**src/rtl/demux_pkg.sv**
```systemverilog
// Shared constants and types for the 1-to-8 registered demultiplexer.
package demux_pkg;

  localparam int unsigned NUM_OUT = 8;
  localparam int unsigned SEL_W   = 3;

  typedef logic [SEL_W-1:0] sel_t;

endpackage : demux_pkg

```
**src/rtl/demux_83_decode_3to8.sv**
```systemverilog
// 3-to-8 one-hot decoder with enable; all-zero output when disabled.
module decode_3to8
  import demux_pkg::*;
(
  input  sel_t               sel,
  input  logic               en,
  output logic [NUM_OUT-1:0] dec
);

  // One-hot decode of sel, gated by en
  always_comb begin
    dec = '0;
    if (en) begin
      dec[sel] = 1'b1;
    end
  end

endmodule : decode_3to8

```
**src/rtl/demux_83.sv**
```systemverilog
// Registered 1-to-8 demultiplexer: y is routed to lane {s1,s2,s3}, other lanes are 0.
// Optional build macro DEMUX_83_HOLD_EN: when defined, enable=0 holds the lanes
// instead of clearing them.
module demux_83
  import demux_pkg::*;
#(
  parameter int unsigned DATA_W = 1
) (
  input  logic              clk,
  input  logic              rst,
  input  logic              s1,
  input  logic              s2,
  input  logic              s3,
  input  logic              enable,
  input  logic [DATA_W-1:0] y,
  output logic [DATA_W-1:0] I0,
  output logic [DATA_W-1:0] I1,
  output logic [DATA_W-1:0] I2,
  output logic [DATA_W-1:0] I3,
  output logic [DATA_W-1:0] I4,
  output logic [DATA_W-1:0] I5,
  output logic [DATA_W-1:0] I6,
  output logic [DATA_W-1:0] I7
);

  sel_t               sel;
  logic [NUM_OUT-1:0] dec_c;
  logic [DATA_W-1:0]  lane_d [NUM_OUT];
  logic [DATA_W-1:0]  lane_q [NUM_OUT];

  assign sel = {s1, s2, s3};

  decode_3to8 u_decode (
    .sel (sel),
    .en  (enable),
    .dec (dec_c)
  );

  // Next lane values: selected lane takes y, all others go to zero
  always_comb begin
    for (int unsigned k = 0; k < NUM_OUT; k++) begin
      lane_d[k] = dec_c[k] ? y : '0;
`ifdef DEMUX_83_HOLD_EN
      if (!enable) begin
        lane_d[k] = lane_q[k];
      end
`endif
    end
  end

  // Output lane registers with synchronous reset
  always_ff @(posedge clk) begin
    for (int unsigned k = 0; k < NUM_OUT; k++) begin
      if (rst) begin
        lane_q[k] <= '0;
      end else begin
        lane_q[k] <= lane_d[k];
      end
    end
  end

  assign I0 = lane_q[0];
  assign I1 = lane_q[1];
  assign I2 = lane_q[2];
  assign I3 = lane_q[3];
  assign I4 = lane_q[4];
  assign I5 = lane_q[5];
  assign I6 = lane_q[6];
  assign I7 = lane_q[7];

endmodule : demux_83

```
**config.mk**
```make
export PLATFORM = ihp-sg13g2
export DESIGN_NAME = demux_83
export DESIGN_NICKNAME = d
export VERILOG_FILES = /design/src/rtl/demux_pkg.sv /design/src/rtl/demux_83_decode_3to8.sv /design/src/rtl/demux_83.sv
export SDC_FILE = /design/constraint.sdc
export NUM_CORES = 1
export LEC_CHECK = 0
export ABC_AREA = 1
export BUFFER_PORTS_ARGS = -buffer_cell sg13g2_buf_2
export CORE_AREA = 18 18 81 84
export DETAILED_ROUTE_END_ITERATION = 8
export DIE_AREA = 0 0 99 102
export PLACE_DENSITY = 0.37
export SYNTH_ARGS = -nofsm -noshare
export SYNTH_HDL_FRONTEND = slang
export SYNTH_SLANG_ARGS = --single-unit
```
**constraint.sdc**
```tcl
create_clock -name clk -period 0.8 [get_ports clk]
set_input_delay 0.04 -clock clk [delete_from_list [all_inputs] [get_ports clk]]
set_output_delay 0.04 -clock clk [all_outputs]
set_load 0.02 [all_outputs]
```
==> impl_metrics.csv, run 1 <==
group,metric,value,unit
drt,remaining_drc_errors,0,
finish,top_regs,"lane_q: 8 flops",
synthesis,syn-cell-area,533.4,um^2
setup_path,cp.required,0.76,ns
finish,diodes,0,
sta,worstMarginPinSlew,0.1655,ns
sta,hold_violations,0,
pwr,power.density,988.3,nW/um^2
global_route,grt_usage,1.637,%
drt,via_per_inst,4.353,
finish,regMostFlops,"lane_q",
setup_path,crit_buf_inv,1,
finish,largest_reg_flops,8,
floorplan,die-area,10100,um^2
clocking,clk_path_buf_depth,2,
clocking,numCtsBuffers,3,
setup_path,cp_max_fo,1,
finish,layout_common_cells,"buf_2, nor2_1, dfrbpq_1, tiehi, nand3_1",
clocking,clk_pin_slew,0.04,ns
finish,area_growth,38.44,%
synthesis,synth.top_cell.area_share,73.47,%
finish,fin_nets,60,
clocking,cts_tree,"done",
sta,maxSlewViolCount,0,
sta,period_minus_slack,0.4633,ns
floorplan,core,4010,um^2
global_route,grt_pass1_wl,1.490,mm
drt,drtIter0Drc,4,
synthesis,synth_seq_cells,8,
pwr,power_leakage,204.6,nW
floorplan,fp.dieH,102,um
synthesis,netlist_instances,27,
global_route,grt-ovfl-total,0,
finish,layout-drive-gt1-share,35.29,%
sta,period_share,57.91,%
synthesis,ys_types,7,
placed_design,place_congestion,0.5063,
clocking,root_buffer,"buf_2",
drt,routed_wirelength,1.018,mm
hold_path,hp-class,"in2reg",
synthesis,synth_top_cell_by_area,"dfrbpq_1",
status,status,"finished clean",
synthesis,synthTopCellsByArea,"dfrbpq_1, nor2_1, nand3_1",
placed_design,port_buffers,14,
placed_design,dp_cells,48,
floorplan,row_count,17,
setup_path,crit_family,"flip-flops",
setup_path,end_kind,"output pin",
floorplan,die_width,99,um
global_route,grt_antenna_before_repair,0,
floorplan,tap_cells,0,
placed_design,hpwl,859.2,um
pwr,vdd_drop_max,2.368,mV
setup_path,slowest_stage,"dfrbpq_1",
sta,setup_viol,0,
sta,max_freq,2159,MHz
floorplan,start_util,13.30,%
finish,final_util,18.42,%
finish,final_common_cell,"buf_2",
global_route,grt_max_degree,5,
synthesis,ys_seq_area_share,73.47,%
drt,first_pass_iters,2,
setup_path,crit_type,"reg2out",
finish,layout.cells.non_filler,51,
drt,avgRoutedWirePerCell,19.96,um
setup_path,arrival,0.42,ns
synthesis,ys_warn_count,1,
setup_path,start_kind,"register",
global_route,grt_pass1_vias,247,
clocking,cts_hold_buffers,0,
sta,rsz0062_at_grt,"no",
setup_path,path_cells,"buf_2",
drt,antenna_left,0,
setup_path,slowest_delay,0.18,ns
drt,num_vias,222,
floorplan,io-pin-count,15,
clocking,post-cts-setup-buffers,0,
sta,drv_fanout,0,
clocking,cts_resized,0,
flow_run,drv_cap,0,
clocking,clkSinkCount,8,
synthesis,syn_avg_cell_area,19.76,um^2
sta,max_slew_margin,93.40,%
clocking,htree_num_levels,1,
sta,fin_tns_setup,0,ns
[cells by family after synthesis]
| kind of cell | Yosys count | synth area share (%) |
|---|---|---|
| flops | 8 | 73.47 |
| buf+inv | 3 | 3.401 |
| simple gates | 15 | 21.77 |
| other cells | 1 | 1.361 |
[per-stage QoR]
stage          setup slack (ns)  instance area, um^2  hold WS (ns)  power [mW]
2_1_floorplan            0.4386                584.2        0.1380      0.5664
3_3_place_gp             0.2855                711.2        0.2304      0.5839
3_5_place_dp             0.2872                711.2        0.2315      0.5839
4_1_cts                  0.3179                738.5       0.06608      0.7390
5_1_grt                  0.2837                738.5       0.06177      0.7635
6_report                 0.3367                738.5       0.07166      0.7298
[routing by layer]
metal / track usage [%] / wire [um] / up-vias
Metal3: 2.861 / 546 / 0
Metal4: 0 / 0 / 0
Metal1: - / - / 129
Metal2: 3.761 / 471 / 93
Metal5: 0 / 0 / -
[power breakdown]
| group | internal, mW | total (mW) | switching, mW |
|---|---|---|---|
| sequential | 0.544 | 0.544 | 0.000501 |
| clock | 0.0739 | 0.153 | 0.0787 |
| combinational | 0.0126 | 0.0325 | 0.0199 |
| total | 0.630 | 0.730 | 0.0991 |
[area by class of cell]
type                       instances  area, um^2
multi-input combinational         15       116.1
timing repair buffer              14       127.0
sequential                         8       391.9
tie                                8       58.06
clock buffer                       3       27.22
fill                             302        3271
inverter                           3       18.14
[synthesized netlist by cell type]
| cell type | number |
|---|---|
| nand2_1 | 2 |
| nand3_1 | 4 |
| inv_2 | 1 |
| inv_1 | 2 |
| tiehi | 1 |
| nor2_1 | 9 |
| dfrbpq_1 | 8 |
[final timing paths]
path / startpoint / to / cells past startpoint
worst max-delay path: lane_q[3][1]$_SDFF_PP0_ / I7 / 1
worst min-delay path: s1 / lane_q[2][0]$_SDFF_PP0_ / 3
Power figures use the tool's default switching activity.
==> inputs of run 2 (changes only) <==
ABC_AREA = 0   (was 1)
==> run 2 against run 1 <==
Die area unchanged; maximum frequency decreased by 0.71%; global-route usage decreased by 0.063 points; core utilization increased by 0.36 points; worst setup slack got worse by 0.0033 ns; synthesized cell count decreased by 15%; routed wire length about the same; worst hold slack got worse by 0.028 ns; largest cell class unchanged.
==> impl_metrics.csv, run 2 <==
group,metric,value,unit
finish,fin_nets,56,
setup_path,start_kind,"register",
sta,max_slew_margin,93.73,%
placed_design,port_buffers,14,
synthesis,ys_warn_count,1,
drt,avgRoutedWirePerCell,21.68,um
placed_design,place_area,725.8,um^2
finish,layout_common_cells,"buf_2, dfrbpq_1, tiehi",
pwr,power,0.7364,mW
floorplan,die-area,10100,um^2
finish,seq_area,391.9,um^2
drt,remaining_drc_errors,0,
clocking,clk_pin_slew,0.05,ns
setup_path,end_kind,"output pin",
setup_path,slowest_delay,0.18,ns
global_route,grt_antenna_before_repair,0,
sta,setup_viol,0,
finish,largest_reg_flops,8,
sta,hold_ws,0.04375,ns
synthesis,synth.top_cell.area_share,70.59,%
global_route,grt_pass1_wl,1.512,mm
synthesis,syn_avg_cell_area,24.14,um^2
flow_run,drv_cap,0,
sta,drv_fanout,0,
finish,layout.cells.non_filler,47,
sta,period_share,58.32,%
finish,final_common_cell,"buf_2",
drt,wl_metal2,527,um
finish,area_growth,35.62,%
floorplan,io-pin-count,15,
finish,fillers,299,
clocking,cts_hold_buffers,0,
drt,drtIter0Drc,23,
drt,routed_wirelength,1.019,mm
finish,regMostFlops,"lane_q",
finish,multi_input_area,136.1,um^2
sta,hold_violations,0,
setup_path,path_cells,"buf_2",
sta,maxSlewViolCount,0,
global_route,grt_max_degree,9,
drt,num_vias,215,
synthesis,synthTopCellsByArea,"dfrbpq_1, nor3_1, nor4_2",
sta,rsz0062_at_grt,"no",
pwr,power.density,977.9,nW/um^2
setup_path,crit_buf_inv,1,
clocking,cts_resized,0,
synthesis,syn-cell-area,555.2,um^2
floorplan,fp.dieH,102,um
pwr,vdd_drop_max,1.883,mV
floorplan,core,4010,um^2
setup_path,arrival,0.43,ns
synthesis,synth_top_cell_by_area,"dfrbpq_1",
drt,wl_metal4,0,um
clocking,post-cts-setup-buffers,0,
finish,design_area,753.0,um^2
global_route,grt_pass1_vias,222,
setup_path,crit_type,"reg2out",
clocking,htree_num_levels,1,
clocking,clkSinkCount,8,
sta,fin_tns_setup,0,ns
floorplan,row_count,17,
setup_path,cp.required,0.76,ns
floorplan,start_util,13.85,%
drt,via_per_inst,4.574,
setup_path,cp_max_fo,1,
global_route,grt-ovfl-total,0,
sta,period_minus_slack,0.4665,ns
placed_design,dp_cells,44,
drt,route.metal3.wl,492,um
placed_design,place_congestion,0.4891,
clocking,numCtsBuffers,3,
setup_path,crit_family,"flip-flops",
clocking,root_buffer,"buf_2",
hold_path,hp-class,"in2reg",
sta,worstMarginPinSlew,0.1573,ns
drt,first_pass_iters,2,
status,status,"finished clean",
global_route,grt_usage,1.575,%
finish,top_regs,"lane_q: 8 flops",
floorplan,die_width,99,um
pwr,power_leakage,204.0,nW
synthesis,ys_top_cells_by_count,"dfrbpq_1, nor3_1, nand2b_1, nor4_2",
clocking,clk_path_buf_depth,2,
clocking,cts_tree,"done",
floorplan,tap_cells,0,
synthesis,ys_seq_area_share,70.59,%
synthesis,netlist_instances,23,
finish,layout-drive-gt1-share,40.43,%
synthesis,ys_types,9,
synthesis,synth_seq_cells,8,
drt,antenna_left,0,
setup_path,slowest_stage,"dfrbpq_1",
finish,diodes,0,
sta,max_freq,2143,MHz
synthesis,synth.most_common_cell,"dfrbpq_1",
synthesis,yosys_most_used_dff,"dfrbpq_1",
==> run 2: metal layers <==
layer,up-vias,part of all wire (%),global-route usage [%]
Metal1,126,-,-
Metal4,0,0,0
Metal2,89,52,4.090
Metal5,-,0,0
Metal3,0,48,2.378
==> run 2: metrics by stage <==
step	worst slack, ns	util, %
6_report	0.3335	18.78
5_1_grt	0.2414	18.78
4_1_cts	0.3143	18.78
3_5_place_dp	0.1700	18.10
3_3_place_gp	0.1712	18.10
2_1_floorplan	0.3647	-
==> run 2: path summary, 6_finish.rpt <==
check  slack [ns]  depth (start not counted)                       to                     from
max          0.33                          1                       I1  lane_q[0][1]$_SDFF_PP0_
min          0.04                          2  lane_q[1][1]$_SDFF_PP0_                       s1
==> run 2: final cells by class <==
type	instances	share of cell area, %
Clock buffer	3	3.614
Inverter	1	0.7229
Multi-Input combinational cell	12	18.07
Sequential cell	8	52.05
Tie cell	8	7.711
Timing Repair Buffer	15	17.83
==> run 2: cell families after synthesis <==
group	share of synthesized area, %
other	1.307
DFF	70.59
buffers and inverters	3.595
and+or+nand+nor	24.51
==> run 2: report_power, final <==
| part | switching, mW | internal [mW] |
|---|---|---|
| Combinational | 0.0217 | 0.0143 |
| Clock | 0.0820 | 0.0740 |
| Sequential | 0.000480 | 0.544 |
| Total | 0.104 | 0.632 |
